This run uses the ASAP7 PDK with modified .lib files. The gates' delay, capacitance and power values were changed, so the results differ from those of the original ASAP7. The other PDK files (.lef, .gds, wire RC) are unchanged.

`config.mk`:
```
export PLATFORM = asap7
export DESIGN_NAME = wishbone_arbiter2
export DESIGN_NICKNAME = d
export VERILOG_FILES = /design/src/rtl/wishbone_arbiter2.sv
export SDC_FILE = /design/constraint.sdc
export NUM_CORES = 1
export LEC_CHECK = 0
export BUFFER_PORTS_ARGS = -buffer_cell BUFx4_ASAP7_75t_R
export CAP_MARGIN = 20
export CORE_UTILIZATION = 36
export CORNER = TC
export CTS_CLUSTER_DIAMETER = 15
export DETAILED_ROUTE_END_ITERATION = 16
export PLACE_DENSITY_LB_ADDON = 0.12
export SKIP_LAST_GASP = 1
export SLEW_MARGIN = 20
export SYNTH_ARGS = -nofsm -noshare
export SYNTH_HDL_FRONTEND = slang
export SYNTH_SLANG_ARGS = --single-unit
export TC_NLDM_LIB_FILES = /design/modified/asap7sc7p5t_AO_RVT_TT_nldm_211120.lib /design/modified/asap7sc7p5t_INVBUF_RVT_TT_nldm_220122.lib /design/modified/asap7sc7p5t_OA_RVT_TT_nldm_211120.lib /design/modified/asap7sc7p5t_SIMPLE_RVT_TT_nldm_211120.lib /design/modified/asap7sc7p5t_SEQ_RVT_TT_nldm_220123.lib
```
`constraint.sdc`:
```
# times in ps, capacitances in fF
create_clock -name clk_i -period 210 [get_ports clk_i]
set_clock_uncertainty 5 [all_clocks]
set_input_delay 10.5 -clock clk_i [delete_from_list [all_inputs] [get_ports clk_i]]
set_output_delay 10.5 -clock clk_i [all_outputs]
set_load 5 [all_outputs]
```
`src/rtl/wishbone_arbiter2.sv`:
```
// Two-master Wishbone arbiter: round-robin grant held for a whole bus cycle,
// with a watchdog that ends unacknowledged strobes and flags an error to the owner.
module wishbone_arbiter2 #(
  parameter int unsigned TIMEOUT = 15,
  parameter int unsigned CNT_W   = 8
) (
  input  logic        clk_i,
  input  logic        rst_i,
  input  logic [15:0] m0_adr_i,
  input  logic        m0_we_i,
  input  logic        m0_stb_i,
  input  logic        m0_cyc_i,
  input  logic [7:0]  m0_dat_i,
  output logic [7:0]  m0_dat_o,
  output logic        m0_ack_o,
  output logic        m0_err_o,
  input  logic [15:0] m1_adr_i,
  input  logic        m1_we_i,
  input  logic        m1_stb_i,
  input  logic        m1_cyc_i,
  input  logic [7:0]  m1_dat_i,
  output logic [7:0]  m1_dat_o,
  output logic        m1_ack_o,
  output logic        m1_err_o,
  output logic [15:0] s_adr_o,
  output logic        s_we_o,
  output logic        s_stb_o,
  output logic        s_cyc_o,
  output logic [7:0]  s_dat_o,
  input  logic [7:0]  s_dat_i,
  input  logic        s_ack_i,
  output logic [1:0]  gnt_o
);

  localparam logic [CNT_W-1:0] WD_LAST = CNT_W'(TIMEOUT - 1);

  typedef enum logic [1:0] {
    IDLE = 2'd0,
    GNT0 = 2'd1,
    GNT1 = 2'd2
  } state_t;

  state_t           state;
  logic             last_gnt;   // 0 = m0 owned last, 1 = m1 owned last
  logic [CNT_W-1:0] wdog;
  logic [CNT_W-1:0] wdog_nx;

  logic        ack_in;
  logic        own_cyc;
  logic        own_stb;
  logic        own_we;
  logic [15:0] own_adr;
  logic [7:0]  own_dat;
  logic        req_stb;
  logic        timeout_hit;
  logic        owner_ack;

  // Only a clean logic 1 counts as an acknowledge; Z or X from an undriven bus does not.
  assign ack_in = (s_ack_i === 1'b1);

  // Select the current owner's request signals; nothing is selected while idle.
  always_comb begin
    own_cyc = 1'b0;
    own_stb = 1'b0;
    own_we  = 1'b0;
    own_adr = '0;
    own_dat = '0;
    case (state)
      GNT0: begin
        own_cyc = m0_cyc_i;
        own_stb = m0_stb_i;
        own_we  = m0_we_i;
        own_adr = m0_adr_i;
        own_dat = m0_dat_i;
      end
      GNT1: begin
        own_cyc = m1_cyc_i;
        own_stb = m1_stb_i;
        own_we  = m1_we_i;
        own_adr = m1_adr_i;
        own_dat = m1_dat_i;
      end
      default: ;
    endcase
  end

  // A strobe only counts while the owner still holds cyc; the bus falls to 0 when cyc drops.
  assign req_stb     = own_cyc & own_stb;
  assign timeout_hit = req_stb & ~ack_in & (wdog == WD_LAST);
  assign owner_ack   = req_stb & ack_in;

  assign s_cyc_o = own_cyc;
  assign s_stb_o = req_stb & ~timeout_hit;
  assign s_we_o  = own_cyc & own_we;
  assign s_adr_o = own_cyc ? own_adr : 16'h0000;
  assign s_dat_o = own_cyc ? own_dat : 8'h00;

  assign m0_ack_o = (state == GNT0) & owner_ack;
  assign m1_ack_o = (state == GNT1) & owner_ack;
  assign m0_err_o = (state == GNT0) & timeout_hit;
  assign m1_err_o = (state == GNT1) & timeout_hit;

  assign m0_dat_o = s_dat_i;
  assign m1_dat_o = s_dat_i;

  assign gnt_o = {state == GNT1, state == GNT0};

  // Watchdog next value: count unacknowledged strobe cycles, saturating at the last count.
  always_comb begin
    wdog_nx = '0;
    if (req_stb && !ack_in && !timeout_hit) begin
      wdog_nx = (wdog < WD_LAST) ? wdog + CNT_W'(1) : wdog;
    end
  end

  // Grant FSM with round-robin tie break and watchdog register.
  always_ff @(posedge clk_i or negedge rst_i) begin
    if (!rst_i) begin
      state    <= IDLE;
      last_gnt <= 1'b1;
      wdog     <= '0;
    end else begin
      case (state)
        IDLE: begin
          wdog <= '0;
          if (m0_cyc_i && (!m1_cyc_i || last_gnt)) begin
            state <= GNT0;
          end else if (m1_cyc_i) begin
            state <= GNT1;
          end
        end
        GNT0: begin
          if (!m0_cyc_i) begin
            last_gnt <= 1'b0;
            wdog     <= '0;
            state    <= m1_cyc_i ? GNT1 : IDLE;
          end else begin
            wdog <= wdog_nx;
          end
        end
        GNT1: begin
          if (!m1_cyc_i) begin
            last_gnt <= 1'b1;
            wdog     <= '0;
            state    <= m0_cyc_i ? GNT0 : IDLE;
          end else begin
            wdog <= wdog_nx;
          end
        end
        default: begin
          state <= IDLE;
          wdog  <= '0;
        end
      endcase
    end
  end

endmodule

```
`asap7_excerpts/config.mk`:
```
# Some lines of asap7/config.mk
# The design's config.mk overrides what is set with ?=.
export DONT_USE_CELLS          = *x1p*_ASAP7* *xp*_ASAP7*
export DONT_USE_CELLS          += SDF* ICG*
export IO_PLACER_H             ?= M4
export IO_PLACER_V             ?= M5
export MIN_ROUTING_LAYER       ?= M2
export MIN_CLK_ROUTING_LAYER   ?= M4
export MAX_ROUTING_LAYER       ?= M7
```
`asap7_excerpts/tech.lef`:
```
# Some lines of asap7/lef/asap7_tech_1x_201209.lef
LAYER M1
  TYPE ROUTING ;
  DIRECTION VERTICAL ;
  PITCH 0.036 ;
  WIDTH 0.018 ;
END M1
LAYER M2
  TYPE ROUTING ;
  DIRECTION HORIZONTAL ;
  WIDTH 0.018 ;
  PITCH 0.045 0.036 ;
END M2
LAYER M3
  TYPE ROUTING ;
  DIRECTION VERTICAL ;
  PITCH 0.036 ;
  WIDTH 0.018 ;
END M3
LAYER M4
  TYPE ROUTING ;
  DIRECTION HORIZONTAL ;
  PITCH 0.048 ;
  WIDTH 0.024 ;
END M4
LAYER M5
  TYPE ROUTING ;
  DIRECTION VERTICAL ;
  PITCH 0.048 ;
  WIDTH 0.024 ;
END M5
LAYER M6
  TYPE ROUTING ;
  DIRECTION HORIZONTAL ;
  PITCH 0.064 ;
  WIDTH 0.032 ;
END M6
LAYER M7
  TYPE ROUTING ;
  DIRECTION VERTICAL ;
  PITCH 0.064 ;
  WIDTH 0.032 ;
  TYPE ROUTING ;
  DIRECTION VERTICAL ;
END M7
# Some lines of asap7/lef/asap7sc7p5t_28_R_1x_220121a.lef
SITE asap7sc7p5t
  CLASS CORE ;
  SIZE 0.054 BY 0.270 ;
END asap7sc7p5t
```
`asap7_excerpts/setRC.tcl`:
```
# Some lines of asap7/setRC.tcl
# Resistance in kohm and capacitance in fF, per um of wire. Final timing uses extracted values instead.
set_layer_rc -layer M2 -resistance 4.62311E-02 -capacitance 1.84542E-01
set_layer_rc -layer M3 -resistance 3.63251E-02 -capacitance 1.53955E-01
set_layer_rc -layer M4 -resistance 2.03083E-02 -capacitance 1.89434E-01
set_layer_rc -layer M5 -resistance 1.93005E-02 -capacitance 1.71593E-01
set_layer_rc -layer M6 -resistance 1.18619E-02 -capacitance 1.76146E-01
set_layer_rc -layer M7 -resistance 1.25311E-02 -capacitance 1.47030E-01
set_wire_rc -signal -resistance 3.23151E-02 -capacitance 1.73323E-01
set_wire_rc -clock -resistance 5.13971E-02 -capacitance 1.44549E-01
```
`asap7_excerpts/modified/cells.lib`:
```
/* modified .lib (not the original values) */
/* Excerpt of the modified library that the flow read. It holds, for a selection of cell families,
   the type with the most total area after synthesis (run 1). Some cells of the worst setup path
   after synthesis (run 1) are included. Some of that path's arcs have their delay table, with only
   the index points near the path's slews and loads. Of an arc's conditions, only those that set its
   delay on the path are kept. The other tables are samples, cut to their first index points. Units
   and nominal conditions, the same in each file, are given once. Other cells, attributes and tables
   are omitted. */
/* /design/modified/asap7sc7p5t_AO_RVT_TT_nldm_211120.lib (modified) */
library (asap7sc7p5t_AO_RVT_TT_nldm_211120) {
  delay_model : table_lookup;
  capacitive_load_unit (1,ff);
  leakage_power_unit : "1pW";
  time_unit : "1ps";
  voltage_unit : "1V";
  input_threshold_pct_fall : 50;
  input_threshold_pct_rise : 50;
  nom_voltage : 0.7;
  output_threshold_pct_fall : 50;
  output_threshold_pct_rise : 50;
  slew_lower_threshold_pct_fall : 10;
  slew_lower_threshold_pct_rise : 10;
  slew_upper_threshold_pct_fall : 90;
  slew_upper_threshold_pct_rise : 90;
  lu_table_template (delay_template_7x7_x1) {
    variable_1 : input_net_transition;
    variable_2 : total_output_net_capacitance;
  }
  power_lut_template (power_template_7x7_x1) {
    variable_1 : input_transition_time;
    variable_2 : total_output_net_capacitance;
  }
  cell (AO22x1_ASAP7_75t_R) {
    area : 0.13122;
    leakage_power () {
      value : 111.868;
    }
    pin (Y) {
      direction : output;
      function : "(A1 * A2) + (B1 * B2)";
      timing () {
        related_pin : "A1";
        timing_sense : positive_unate;
        timing_type : combinational;
        cell_rise (delay_template_7x7_x1) {
          index_1 ("5, 10, 20");
          index_2 ("0.72, 1.44");
          values ( \
            "21.0528, 24.648", \
            "22.2389, 25.8314", \
            "24.5512, 28.1355" \
          );
        }
      }
      internal_power () {
        related_pin : "B2";
        when : "(!A1 * !A2 * B1)";
        rise_power (power_template_7x7_x1) {
          index_1 ("5, 10");
          index_2 ("0.72, 1.44, 2.88");
          values ( \
            "0.0819617, 0.0853208, 0.0884998", \
            "0.0797268, 0.082743, 0.0859931" \
          );
        }
      }
    }
    pin (A1) {
      direction : input;
      capacitance : 0.377019;
    }
    pin (A2) {
      direction : input;
      capacitance : 0.412662;
    }
    pin (B1) {
      direction : input;
      capacitance : 0.400901;
    }
    pin (B2) {
      direction : input;
      capacitance : 0.427676;
    }
  }
}
/* /design/modified/asap7sc7p5t_INVBUF_RVT_TT_nldm_220122.lib (modified) */
library (asap7sc7p5t_INVBUF_RVT_TT_nldm_211120) {
  lu_table_template (delay_template_7x7_x1) {
    variable_1 : input_net_transition;
    variable_2 : total_output_net_capacitance;
  }
  cell (BUFx2_ASAP7_75t_R) {
    area : 0.0729;
    leakage_power () {
      value : 92.7697;
    }
    pin (Y) {
      direction : output;
      function : "A";
      timing () {
        related_pin : "A";
        timing_sense : positive_unate;
        timing_type : combinational;
        cell_rise (delay_template_7x7_x1) {
          index_1 ("5, 10, 20");
          index_2 ("1.44, 2.88");
          values ( \
            "14.5682, 17.4205", \
            "16.0975, 18.8898", \
            "18.8765, 21.6878" \
          );
        }
      }
    }
    pin (A) {
      direction : input;
      capacitance : 0.475508;
    }
  }
  cell (INVx1_ASAP7_75t_R) {
    area : 0.04374;
    leakage_power () {
      value : 64.4601;
    }
    pin (Y) {
      direction : output;
      function : "!A";
      timing () {
        related_pin : "A";
        timing_sense : negative_unate;
        timing_type : combinational;
        cell_rise (delay_template_7x7_x1) {
          index_1 ("5, 10, 20");
          index_2 ("0.72, 1.44");
          values ( \
            "7.32158, 10.4317", \
            "9.22132, 12.3129", \
            "12.2888, 16.1847" \
          );
        }
      }
    }
    pin (A) {
      direction : input;
      capacitance : 0.539337;
    }
  }
}
/* /design/modified/asap7sc7p5t_OA_RVT_TT_nldm_211120.lib (modified) */
library (asap7sc7p5t_OA_RVT_TT_nldm_211120) {
  lu_table_template (delay_template_7x7_x1) {
    variable_1 : input_net_transition;
    variable_2 : total_output_net_capacitance;
  }
  cell (OA21x2_ASAP7_75t_R) {
    area : 0.10206;
    leakage_power () {
      value : 257.842;
    }
    pin (Y) {
      direction : output;
      function : "(A1 * B) + (A2 * B)";
      timing () {
        related_pin : "A1";
        timing_sense : positive_unate;
        timing_type : combinational;
        cell_rise (delay_template_7x7_x1) {
          index_1 ("5, 10, 20");
          index_2 ("1.44, 2.88, 5.76");
          values ( \
            "13.0416, 15.3219, 19.2796", \
            "13.982, 16.2607, 20.2135", \
            "16.0287, 18.2728, 22.2326" \
          );
        }
      }
    }
    pin (A1) {
      direction : input;
      capacitance : 0.510309;
    }
    pin (A2) {
      direction : input;
      capacitance : 0.5381;
    }
    pin (B) {
      direction : input;
      capacitance : 0.526842;
    }
  }
}
/* /design/modified/asap7sc7p5t_SIMPLE_RVT_TT_nldm_211120.lib (modified) */
library (asap7sc7p5t_SIMPLE_RVT_TT_nldm_211120) {
  lu_table_template (delay_template_7x7_x1) {
    variable_1 : input_net_transition;
    variable_2 : total_output_net_capacitance;
  }
  power_lut_template (power_template_7x7_x1) {
    variable_1 : input_transition_time;
    variable_2 : total_output_net_capacitance;
  }
  cell (AND2x2_ASAP7_75t_R) {
    area : 0.08748;
    leakage_power () {
      value : 142.297;
    }
    pin (Y) {
      direction : output;
      function : "(A * B)";
      timing () {
        related_pin : "B";
        timing_sense : positive_unate;
        timing_type : combinational;
        cell_rise (delay_template_7x7_x1) {
          index_1 ("5, 10");
          index_2 ("1.44, 2.88");
          values ( \
            "11.4386, 13.5698", \
            "12.4148, 14.542" \
          );
        }
      }
      internal_power () {
        related_pin : "B";
        rise_power (power_template_7x7_x1) {
          index_1 ("5, 10, 20");
          index_2 ("1.44, 2.88, 5.76");
          values ( \
            "0.136576, 0.142759, 0.14909", \
            "0.133938, 0.140053, 0.146529", \
            "0.129186, 0.132735, 0.138383" \
          );
        }
      }
    }
    pin (A) {
      direction : input;
      capacitance : 0.560658;
    }
    pin (B) {
      direction : input;
      capacitance : 0.610534;
    }
  }
  cell (NAND3x1_ASAP7_75t_R) {
    area : 0.16038;
    leakage_power () {
      value : 132.194;
    }
    pin (Y) {
      direction : output;
      function : "(!A) + (!B) + (!C)";
      timing () {
        related_pin : "A";
        timing_sense : negative_unate;
        timing_type : combinational;
        cell_rise (delay_template_7x7_x1) {
          index_1 ("5, 10, 20");
          index_2 ("0.72, 1.44");
          values ( \
            "7.19255, 9.55488", \
            "8.40514, 10.781", \
            "10.8878, 13.3509" \
          );
        }
      }
    }
    pin (A) {
      direction : input;
      capacitance : 1.06074;
    }
    pin (B) {
      direction : input;
      capacitance : 1.03347;
    }
    pin (C) {
      direction : input;
      capacitance : 0.99056;
    }
  }
  cell (NOR3x2_ASAP7_75t_R) {
    area : 0.2916;
    leakage_power () {
      value : 151.771;
    }
    pin (Y) {
      direction : output;
      function : "(!A * !B * !C)";
      timing () {
        related_pin : "C";
        timing_sense : negative_unate;
        timing_type : combinational;
        cell_fall (delay_template_7x7_x1) {
          index_1 ("20, 40, 80");
          index_2 ("1.44, 2.88, 5.76");
          values ( \
            "18.207, 21.0405, 26.3222", \
            "24.5535, 27.9896, 34.0625", \
            "33.3631, 38.0121, 45.9892" \
          );
        }
      }
    }
    pin (A) {
      direction : input;
      capacitance : 2.98239;
    }
    pin (B) {
      direction : input;
      capacitance : 2.91664;
    }
    pin (C) {
      direction : input;
      capacitance : 2.69055;
    }
  }
  cell (OR2x4_ASAP7_75t_R) {
    area : 0.11664;
    leakage_power () {
      value : 295.418;
    }
    pin (Y) {
      direction : output;
      function : "(A) + (B)";
    }
    pin (A) {
      direction : input;
      capacitance : 0.475097;
    }
    pin (B) {
      direction : input;
      capacitance : 0.488756;
    }
  }
  cell (OR5x1_ASAP7_75t_R) {
    area : 0.11664;
    pin (Y) {
      direction : output;
      function : "(A) + (B) + (C) + (D) + (E)";
      timing () {
        related_pin : "E";
        timing_sense : positive_unate;
        timing_type : combinational;
        cell_fall (delay_template_7x7_x1) {
          index_1 ("20, 40");
          index_2 ("1.44, 2.88");
          values ( \
            "56.1174, 63.834", \
            "59.5563, 67.2621" \
          );
        }
      }
    }
    pin (A) {
      direction : input;
      capacitance : 0.485661;
    }
    pin (B) {
      direction : input;
      capacitance : 0.441487;
    }
    pin (C) {
      direction : input;
      capacitance : 0.439926;
    }
    pin (D) {
      direction : input;
      capacitance : 0.440518;
    }
    pin (E) {
      direction : input;
      capacitance : 0.475587;
    }
  }
  cell (TIEHIx1_ASAP7_75t_R) {
    area : 0.04374;
    leakage_power () {
      value : 0.797918;
    }
    pin (H) {
      direction : output;
      function : "1";
    }
  }
  cell (XOR2x2_ASAP7_75t_R) {
    area : 0.16038;
    leakage_power () {
      value : 356.55;
    }
    pin (Y) {
      direction : output;
      function : "(A * !B) + (!A * B)";
      timing () {
        related_pin : "B";
        timing_sense : negative_unate;
        timing_type : combinational;
        when : "A";
        cell_rise (delay_template_7x7_x1) {
          index_1 ("20, 40, 80");
          index_2 ("1.44, 2.88");
          values ( \
            "23.021, 25.333", \
            "26.6056, 28.9577", \
            "31.721, 34.0317" \
          );
        }
      }
    }
    pin (A) {
      direction : input;
      capacitance : 0.73667;
    }
    pin (B) {
      direction : input;
      capacitance : 0.777625;
    }
  }
}
/* /design/modified/asap7sc7p5t_SEQ_RVT_TT_nldm_220123.lib (modified) */
library (asap7sc7p5t_SEQ_RVT_TT_nldm_220123) {
  lu_table_template (delay_template_7x7) {
    variable_1 : input_net_transition;
    variable_2 : total_output_net_capacitance;
  }
  power_lut_template (passive_power_template_7x1) {
    variable_1 : input_transition_time;
  }
  cell (DFFASRHQNx1_ASAP7_75t_R) {
    area : 0.37908;
    leakage_power () {
      value : 225.073;
    }
    pin (QN) {
      direction : output;
      function : "IQN";
      timing () {
        related_pin : "CLK";
        timing_sense : non_unate;
        timing_type : rising_edge;
        cell_rise (delay_template_7x7) {
          index_1 ("5, 10");
          index_2 ("2.88, 5.76");
          values ( \
            "61.1015, 74.3622", \
            "62.7266, 75.9881" \
          );
        }
      }
    }
    pin (CLK) {
      direction : input;
      capacitance : 0.361061;
      internal_power () {
        when : "(!D * !RESETN * !SETN * !QN)";
        rise_power (passive_power_template_7x1) {
          index_1 ("5, 10");
          values ( \
            "0.19225, 0.190158" \
          );
        }
      }
    }
    pin (D) {
      direction : input;
      capacitance : 0.43811;
    }
    pin (RESETN) {
      direction : input;
      capacitance : 0.577036;
    }
    pin (SETN) {
      direction : input;
      capacitance : 0.841971;
    }
    ff (IQN,IQNN) {
      clear : "!SETN";
      clocked_on : "CLK";
      next_state : "!D";
      preset : "!RESETN";
    }
  }
}
```
Results with the modified .lib:
**Word-level counts from Yosys, hierarchy flattened**

Index checks and enable logic that the tools add are counted.

- Flip-flop bits (word level): 11
- Bits of input ports: 65
- Word-level logic and storage cells: 57

- Bitwise logic cells: 12
- Equality and inequality tests: 7
- Add/subtract/negate cells: 1
- Reduce and logical (&&, ||, !) cells: 11
- $lt $le $gt $ge: 1
- Mux-type cells: 22

Operators with widths:

| cell | number |
|---|---|
| $mux 8 | 5 |
| $pmux 16 s2 | 1 |
| $pmux 8 s2 | 2 |
| $mux 16 | 1 |
| $and 1x1->1 | 10 |
| $mux 2 | 5 |
| $add 8x1->8 const B | 1 |
| $eq 8x4->1 const B | 1 |
| $lt 8x4->1 const B | 1 |
| $pmux 1 s2 | 4 |
| $pmux 2 s3 | 1 |
| $reduce_and 3->1 | 2 |
| $ne 2x2->1 const B | 2 |
| $logic_and 1x1->1 | 3 |
| $logic_not 1->1 | 3 |
| $mux 1 | 3 |
| $ne 3x3->1 const B | 1 |
| $eq 2x1->1 const B | 1 |
| $eq 2x2->1 const B | 1 |
| $logic_not 2->1 | 1 |
| $not 1->1 | 2 |
| $reduce_bool 2->1 | 1 |
| $eqx 1x1->1 const B | 1 |
| $logic_or 1x1->1 | 1 |

**Depth between registers and ports, before layout**

Gate-level depths: netlist (run 1).

- Depth in word-level cells: 10
- Mapped depth: 6
- Depth with buffers taken out: 4

**Worst setup path before layout (run 1)**

OpenSTA, ideal clock, no wires.

- Path type: flip-flop to flip-flop
- Start: register wdog[1]
- End: register wdog[0]
- Library setup time: 17.0 ps
- Path slack: -0.2 ps
- Arrival: 188.2 ps
- Stages on the path, launching flop included: 5
- Required time: 188.0 ps
- Cells stage by stage: DFFASRHQNx1 -> NOR3x2 -> OR5x1 -> XOR2x2 -> AND2x2

- Cells in the longest elaborated chain, start to end: 7

RTL lines:

| item | RTL line | RTL |
|---|---|---|
| start, declared | 45 | `logic [CNT_W-1:0] wdog;` |
| start signal, assigned | 138 | `wdog <= wdog_nx;` |
| start signal, assigned | 147 | `wdog <= wdog_nx;` |
| parallel branches: the longest is 4 deep, another holds $lt 8x4->1 | - |  |
| $mux 8 (*) | 111 | `if (req_stb && !ack_in && !timeout_hit) begin` |
| $mux 8 (on tied branches) | 142, 133 |  |
| $pmux 8 s2 (*) | 123 | `case (state)` |

Mark *: on every way between the ends.
A chain may end at the register's enable or synchronous reset.

**Worst setup path in the final report (run 1)**

- Start: register state[0]
- End: output port s_dat_o[5]

- Cells in the longest elaborated chain, start to end: 3

RTL lines:

| item | RTL line | RTL |
|---|---|---|
| start, declared | 43 | `state_t state;` |
| start signal, assigned | 136 | `state <= m1_cyc_i ? GNT1 : IDLE;` |
| start signal, assigned | 145 | `state <= m0_cyc_i ? GNT0 : IDLE;` |
| $eq 2x2->1 or $eq 2x1->1 (tied branches) | 68 | `case (state)` |
| $pmux 8 s2 or $pmux 1 s2 (tied branches) | 68 |  |
| $mux 8 (*) | 96 | `assign s_dat_o = own_cyc ? own_dat : 8'h00;` |
| end, declared | 29 | `output logic [7:0] s_dat_o,` |

Mark *: on every way between the ends. The rest lies on a longest branch, timed or not.

**Cells and area after synthesis (run 1), for the excerpt's cell types**

Cells by type:

| cell type | number | total area (µm²) |
|---|---|---|
| DFFASRHQNx1 | 11 | 4.170 |
| AO22x1 | 25 | 3.280 |
| AND2x2 | 35 | 3.062 |
| BUFx2 | 24 | 1.750 |
| OA21x2 | 6 | 0.612 |
| INVx1 | 10 | 0.437 |
| NOR3x2 | 1 | 0.292 |
| NAND3x1 | 1 | 0.160 |
| XOR2x2 | 1 | 0.160 |
| OR2x4 | 1 | 0.117 |
| OR5x1 | 1 | 0.117 |
| TIEHIx1 | 1 | 0.044 |
| types not in the excerpt (11) | 24 | 2.479 |
| total | 141 | 16.680 |

**Cell delays on the worst setup path before layout (run 1)**

OpenSTA, ideal clock, no wires.

- Path type: flip-flop to flip-flop
- Clock arrival at the launching flip-flop: 0.0 ps

Arc by arc:

| cell type | arc | edges | input slew (ps) | load (fF) | arc delay (ps) | output arrival (ps) |
|---|---|---|---|---|---|---|
| DFFASRHQNx1 | CLK to QN | rise to rise | 0.0 | 4.71 | 67.9 | 67.9 |
| NOR3x2 | C to Y | rise to fall | 51.2 | 2.04 | 28.6 | 96.5 |
| OR5x1 | E to Y | fall to fall | 27.9 | 1.72 | 59.0 | 155.5 |
| XOR2x2 | B to Y | fall to rise | 25.0 | 0.61 | 22.6 | 178.1 |
| AND2x2 | B to Y | rise to rise | 5.6 | 0.44 | 10.1 | 188.2 |

- Arrival: 188.2 ps
- Required time: 188.0 ps
- Path slack: -0.2 ps

Results with the modified .lib:
==> results of run 1 <==
==> worst min-delay path, delay by kind of cell <==
family          cells  cell delay, ps
compound gates      1              10
buf+inv             2              34
==> power breakdown <==
group | internal (W) | switching [W] | total, W | leakage, nW
combinational | 0.000112 | 0.0000958 | 0.000207 | 33.8
clock | 0.0000172 | 0.0000171 | 0.0000343 | 0.186
sequential | 0.0000314 | 0.00000229 | 0.0000337 | 1.26
==> per-stage QoR <==
step / area (um^2) / hold WS (ps) / setup slack [ps]
final: 32.7 / 4.38 / -17.0
after global routing: 32.7 / 2.69 / -25.1
after CTS: 31.0 / 3.35 / -16.8
after detailed placement: 26.2 / 5.85 / 1.57
after global placement: 26.2 / 5.66 / 6.90
after floorplan: 17.1 / -19.6 / 2.40
==> final timing paths <==
check                      slack [ps]  depth (start not counted)  startpoint    endpoint
min                                 4                          3    m0_cyc_i    state[0]
min in group asynchronous          12                          4       rst_i     wdog[6]
max reg2reg                         4                          4     wdog[3]     wdog[0]
max                               -17                          6    state[0]  s_dat_o[5]
min reg2reg                        57                          2     wdog[7]     wdog[7]
max in group asynchronous         160                          4       rst_i    last_gnt
==> state kept, by name, summed over array words and instances (netlist names) <==
register / cells
state: 2
last_gnt: 1
wdog: 8
==> logic make-up after synthesis <==
logic type      after synthesis  share of synthesized area (%)
compound gates               40                           29.5
other cells                   1                          0.262
buf+inv                      37                           15.4
simple gates                 51                           28.9
xor+xnor                      1                          0.962
flops                        11                           25.0
==> cells in the final DEF (no fill, tap or decap), drive strengths merged, types with 2 or more instances in the layout <==
master	n
INV	10
BUF	109
TIEHI	11
AND3	7
OA21	6
AND4	2
AND2	35
OA211	3
AO22	25
AO21	2
OAI21	3
OR2	2
DFFASRHQN	11
==> area by class of cell <==
| cell class | count | area [um^2] | share of cell area [%] |
|---|---|---|---|
| inverter | 10 | 0.452 | 1.38 |
| tie | 11 | 0.481 | 1.47 |
| sequential | 11 | 4.17 | 12.8 |
| timing repair buffer | 105 | 14.5 | 44.4 |
| multi-input combinational | 92 | 11.4 | 34.8 |
| clock buffer | 4 | 0.292 | 0.892 |
| tap | 48 | 1.40 | 4.28 |
==> timing repair <==
action / 4_1_cts / 5_1_grt
gates cloned: 3 / 0
pin swaps: 0 / 9
endpoints found under the hold margin: 12 / 0
hold buffers: 4 / 0
setup buffers: 2 / 0
resized for setup: 88 / 21
endpoints found under the setup margin: 32 / 31
==> synth_stat cells <==
| cell type | instances | area [um^2] |
|---|---|---|
| AND2x2 | 35 | 3.06 |
| AO22x1 | 25 | 3.28 |
| BUFx2 | 24 | 1.75 |
| DFFASRHQNx1 | 11 | 4.17 |
| INVx1 | 10 | 0.437 |
| AND3x1 | 7 | 0.612 |
| OA21x2 | 6 | 0.612 |
| OA211x2 | 3 | 0.350 |
| OAI21x1 | 3 | 0.350 |
| AND4x1 | 2 | 0.204 |
| AO21x1 | 2 | 0.175 |
| BUFx6f | 2 | 0.292 |
| BUFx3 | 1 | 0.0875 |
| NAND3x1 | 1 | 0.160 |
| NOR2x1 | 1 | 0.0875 |
| NOR3x2 | 1 | 0.292 |
| OA22x2 | 1 | 0.146 |
| OR2x2 | 1 | 0.0875 |
| OR2x4 | 1 | 0.117 |
| OR3x1 | 1 | 0.0875 |
| OR5x1 | 1 | 0.117 |
| TIEHIx1 | 1 | 0.0437 |
| XOR2x2 | 1 | 0.160 |
==> routing by layer <==
metal / up-vias / GRT usage [%] / routed length, um
M1: 642 / - / -
M2: 863 / 16.8 / 188
M3: 132 / 18.7 / 266
M4: 77 / 3.86 / 63
M5: 3 / 5.61 / 70
M6: 0 / 0.0864 / 0
M7: - / 0 / 0
==> flow_summary.ini, run 1 <==
[run_status]
status = finished with violations
violations = negative setup slack

[finish]
syn2layout_area_growth_pct = 96.1
final_cells = 281
num-fill-cells = 188
postLayoutCoreUtil_pct = 74.8
diodes = 0
design.final.nets = 299
drive_gt1_share_pct = 68.7

[drt]
wl_per_cell_um = 2.10
viasPerCell = 6.11
dr_total_vias = 1717
routed_wl_um = 590
drc = 0
drtIter0Drc = 13
dr.pass1.iters = 3
ant_nets = 0

[grt]
grt_max_degree = 29
grt.overflow.total = 0
grt_usage_pct = 9.22
first_global_vias = 1676
grt_pass1_wl_um = 880

[synth]
synth.distinct_cells = 23
syn_inst = 141
ys_ff_latch = 11
syn_avg_cell_area_um2 = 0.118
syn_area_um2 = 16.7
ys_seq_area_share_pct = 25.0
ys_warn_count = 1

[pwr]
finalPower_w = 0.000275
powerDensity_nw_per_um2 = 8420
p_leak_nw = 35.3
ir_drop_uv = 1850

[min_path]
hold_path_class = in -> reg

[clock_network]
cts_buffers = 3
clkLatencyLatePin_ps = 32
cts_sinks = 11
clkTransAtPathRegs_ps = 15
clockBufferDepth = 2
htree_num_levels = 1
cts-root-buf = BUFx2
tritoncts = done

[worst_setup_path]
crit_family = flip-flops
crit_type = reg -> out
crit_buf_inv = 3
cp_cell_sequence = BUFx3, AND2x2, AO21x2, BUFx6f, AND2x2, BUFx6f
critPathRequiredTime_ps = 195
cpMaxStageDelayCell = DFFASRHQNx1
end_kind = primary output
arrival_ps = 212
start_kind = flip-flop
critPathMaxStageDelay_ps = 60
crit_fanout = 7

[die]
die_area_um2 = 77.5
ioPinCount = 114
initial_core_util_pct = 38.1
dieWidth_um = 8.81
rows = 24
dieHeight_um = 8.81
design.core.area_um2 = 43.7

[placed_design]
place.gp.congestion = 0.522
post-dp-hpwl_um = 422
dpl.cell_count = 268
portBuffers = 89

[timing]
hold_viol = 0
slew-limit-headroom_pct = 82.0
tightest_slew_ps = 57.7
finalCriticalPeriod_ps = 227
max_freq_mhz = 4410
setup_viol = 31
setup_slack_ps = -17.0
finalSetupTns_ps = -456
min_period_over_period_pct = 108
rsz0062_at_grt = yes
slew_violations = 0

[run]
drv_cap = 0
Note: power is estimated with default switching activity, not from simulation.
==> run 2, diff against run 1 <==
Settings changed: SKIP_LAST_GASP 1 to not set.
Results with the modified .lib:
==> flow_summary.ini, run 2 (same netlist as run 1, synthesis figures left out) <==
[worst_setup_path]
crit_fanout = 3
end_kind = primary output
critPathRequiredTime_ps = 195
arrival_ps = 212
crit_type = reg -> out
start_kind = flip-flop

[timing]
tightest_slew_ps = 58.3
slew-limit-headroom_pct = 81.8
finalSetupTns_ps = -462
hold_viol = 0
setup_slack_ps = -17.5
finalCriticalPeriod_ps = 228
rsz0062_at_grt = yes
slew_violations = 0
max_freq_mhz = 4400
min_period_over_period_pct = 108
fin_hold_ws_ps = 4.51
setup_viol = 31

[drt]
drc = 0
dr.pass1.iters = 3
routed_wl_um = 619
dr_total_vias = 1719
wl_per_cell_um = 2.20
drtIter0Drc = 14
viasPerCell = 6.12
ant_nets = 0

[grt]
grt_max_degree = 29
grt.overflow.total = 0
grt_usage_pct = 9.43
first_global_vias = 1706
grt_pass1_wl_um = 899

[finish]
design.final.nets = 299
final_cells = 281
largest-register = wdog
most-common-layout-cells = BUFx4, AND2x4, AO22x1, BUFx12f
drive_gt1_share_pct = 68.7
syn2layout_area_growth_pct = 96.4
num-fill-cells = 188
diodes = 0
top_regs = wdog (8), state (2), last_gnt (1)
fin_area_um2 = 32.8
final_common_cell = BUFx4
largest_reg_flops = 8

[run]
drv_cap = 0

[clock_network]
clockBufferDepth = 2
cts_sinks = 11
clkTransAtPathRegs_ps = 15
tritoncts = done
clkLatencyLatePin_ps = 32
htree_num_levels = 1
cts-root-buf = BUFx2
cts_buffers = 3

[pwr]
powerDensity_nw_per_um2 = 8480
ir_drop_uv = 1880
p_leak_nw = 35.4

[placed_design]
place.gp.congestion = 0.522
post-dp-hpwl_um = 422
placed_cell_area_um2 = 26.2
dpl.cell_count = 268
portBuffers = 89

[die]
initial_core_util_pct = 38.1
dieWidth_um = 8.81
rows = 24
die_area_um2 = 77.5
design.core.area_um2 = 43.7
dieHeight_um = 8.81
ioPinCount = 114

[run_status]
violations = negative setup slack
status = finished with violations

[min_path]
hold_path_class = in -> reg
run 2: layout make-up:
cell class	instances	area [um^2]	area share, %
well taps	48	1.40	4.27
multi-input cells	92	11.4	34.9
flip-flops and latches	11	4.17	12.7
inverters	10	0.452	1.38
clock buffers	4	0.292	0.890
repair buffers	105	14.5	44.4
tie cells	11	0.481	1.47
run 2: through the flow:
stage,setup slack [ps],total power [W],utilization [%]
floorplan,2.40,0.000141,-
detailed placement,1.57,0.000182,59.9
global placement,6.90,0.000181,59.9
finish,-17.5,0.000278,74.9
global route,-25.1,0.000288,74.9
CTS,-16.8,0.000260,70.9
run 2: power breakdown:
part / switching [W] / total (W) / internal [W]
combinational: 0.0000977 / 0.000210 / 0.000112
sequential: 0.00000231 / 0.0000337 / 0.0000314
clock: 0.0000172 / 0.0000344 / 0.0000172
total: 0.000117 / 0.000278 / 0.000160
run 2: metal layers:
layer	up-vias	GRT usage, %	wire [um]
M1	642	-	-
M2	865	16.7	184
M3	130	19.4	296
M4	79	4.18	70
M5	3	5.78	66
M6	0	0.0864	0
M7	-	0	0
run 2: final timing paths:
kind | from | to | slack, ps | depth (start not counted)
worst max-delay path | state[1] | m0_ack_o | -18 | 6
worst min-delay path | m0_cyc_i | state[0] | 5 | 3
worst max register to register | wdog[3] | wdog[0] | 4 | 4
worst min register to register | wdog[7] | wdog[7] | 57 | 2
max in group asynchronous | rst_i | last_gnt | 161 | 4
min in group asynchronous | rst_i | wdog[6] | 12 | 4
run 2: repair_timing:
item / in CTS / in global routing
setup buffers: 2 / 0
endpoints found under the setup margin: 32 / 31
gates resized for setup: 89 / 21
gates cloned: 3 / 0
pin swaps: 3 / 11
endpoints found under the hold margin: 12 / 0
hold buffers: 4 / 0
run 2: worst max-delay path, cell delays in order (launching register included):
cell and delay (ps):
DFFASRHQNx1 58, INVx1 20, BUFx3 19, AND3x1 17, OR2x2 25, AND3x1 14, BUFx4 23
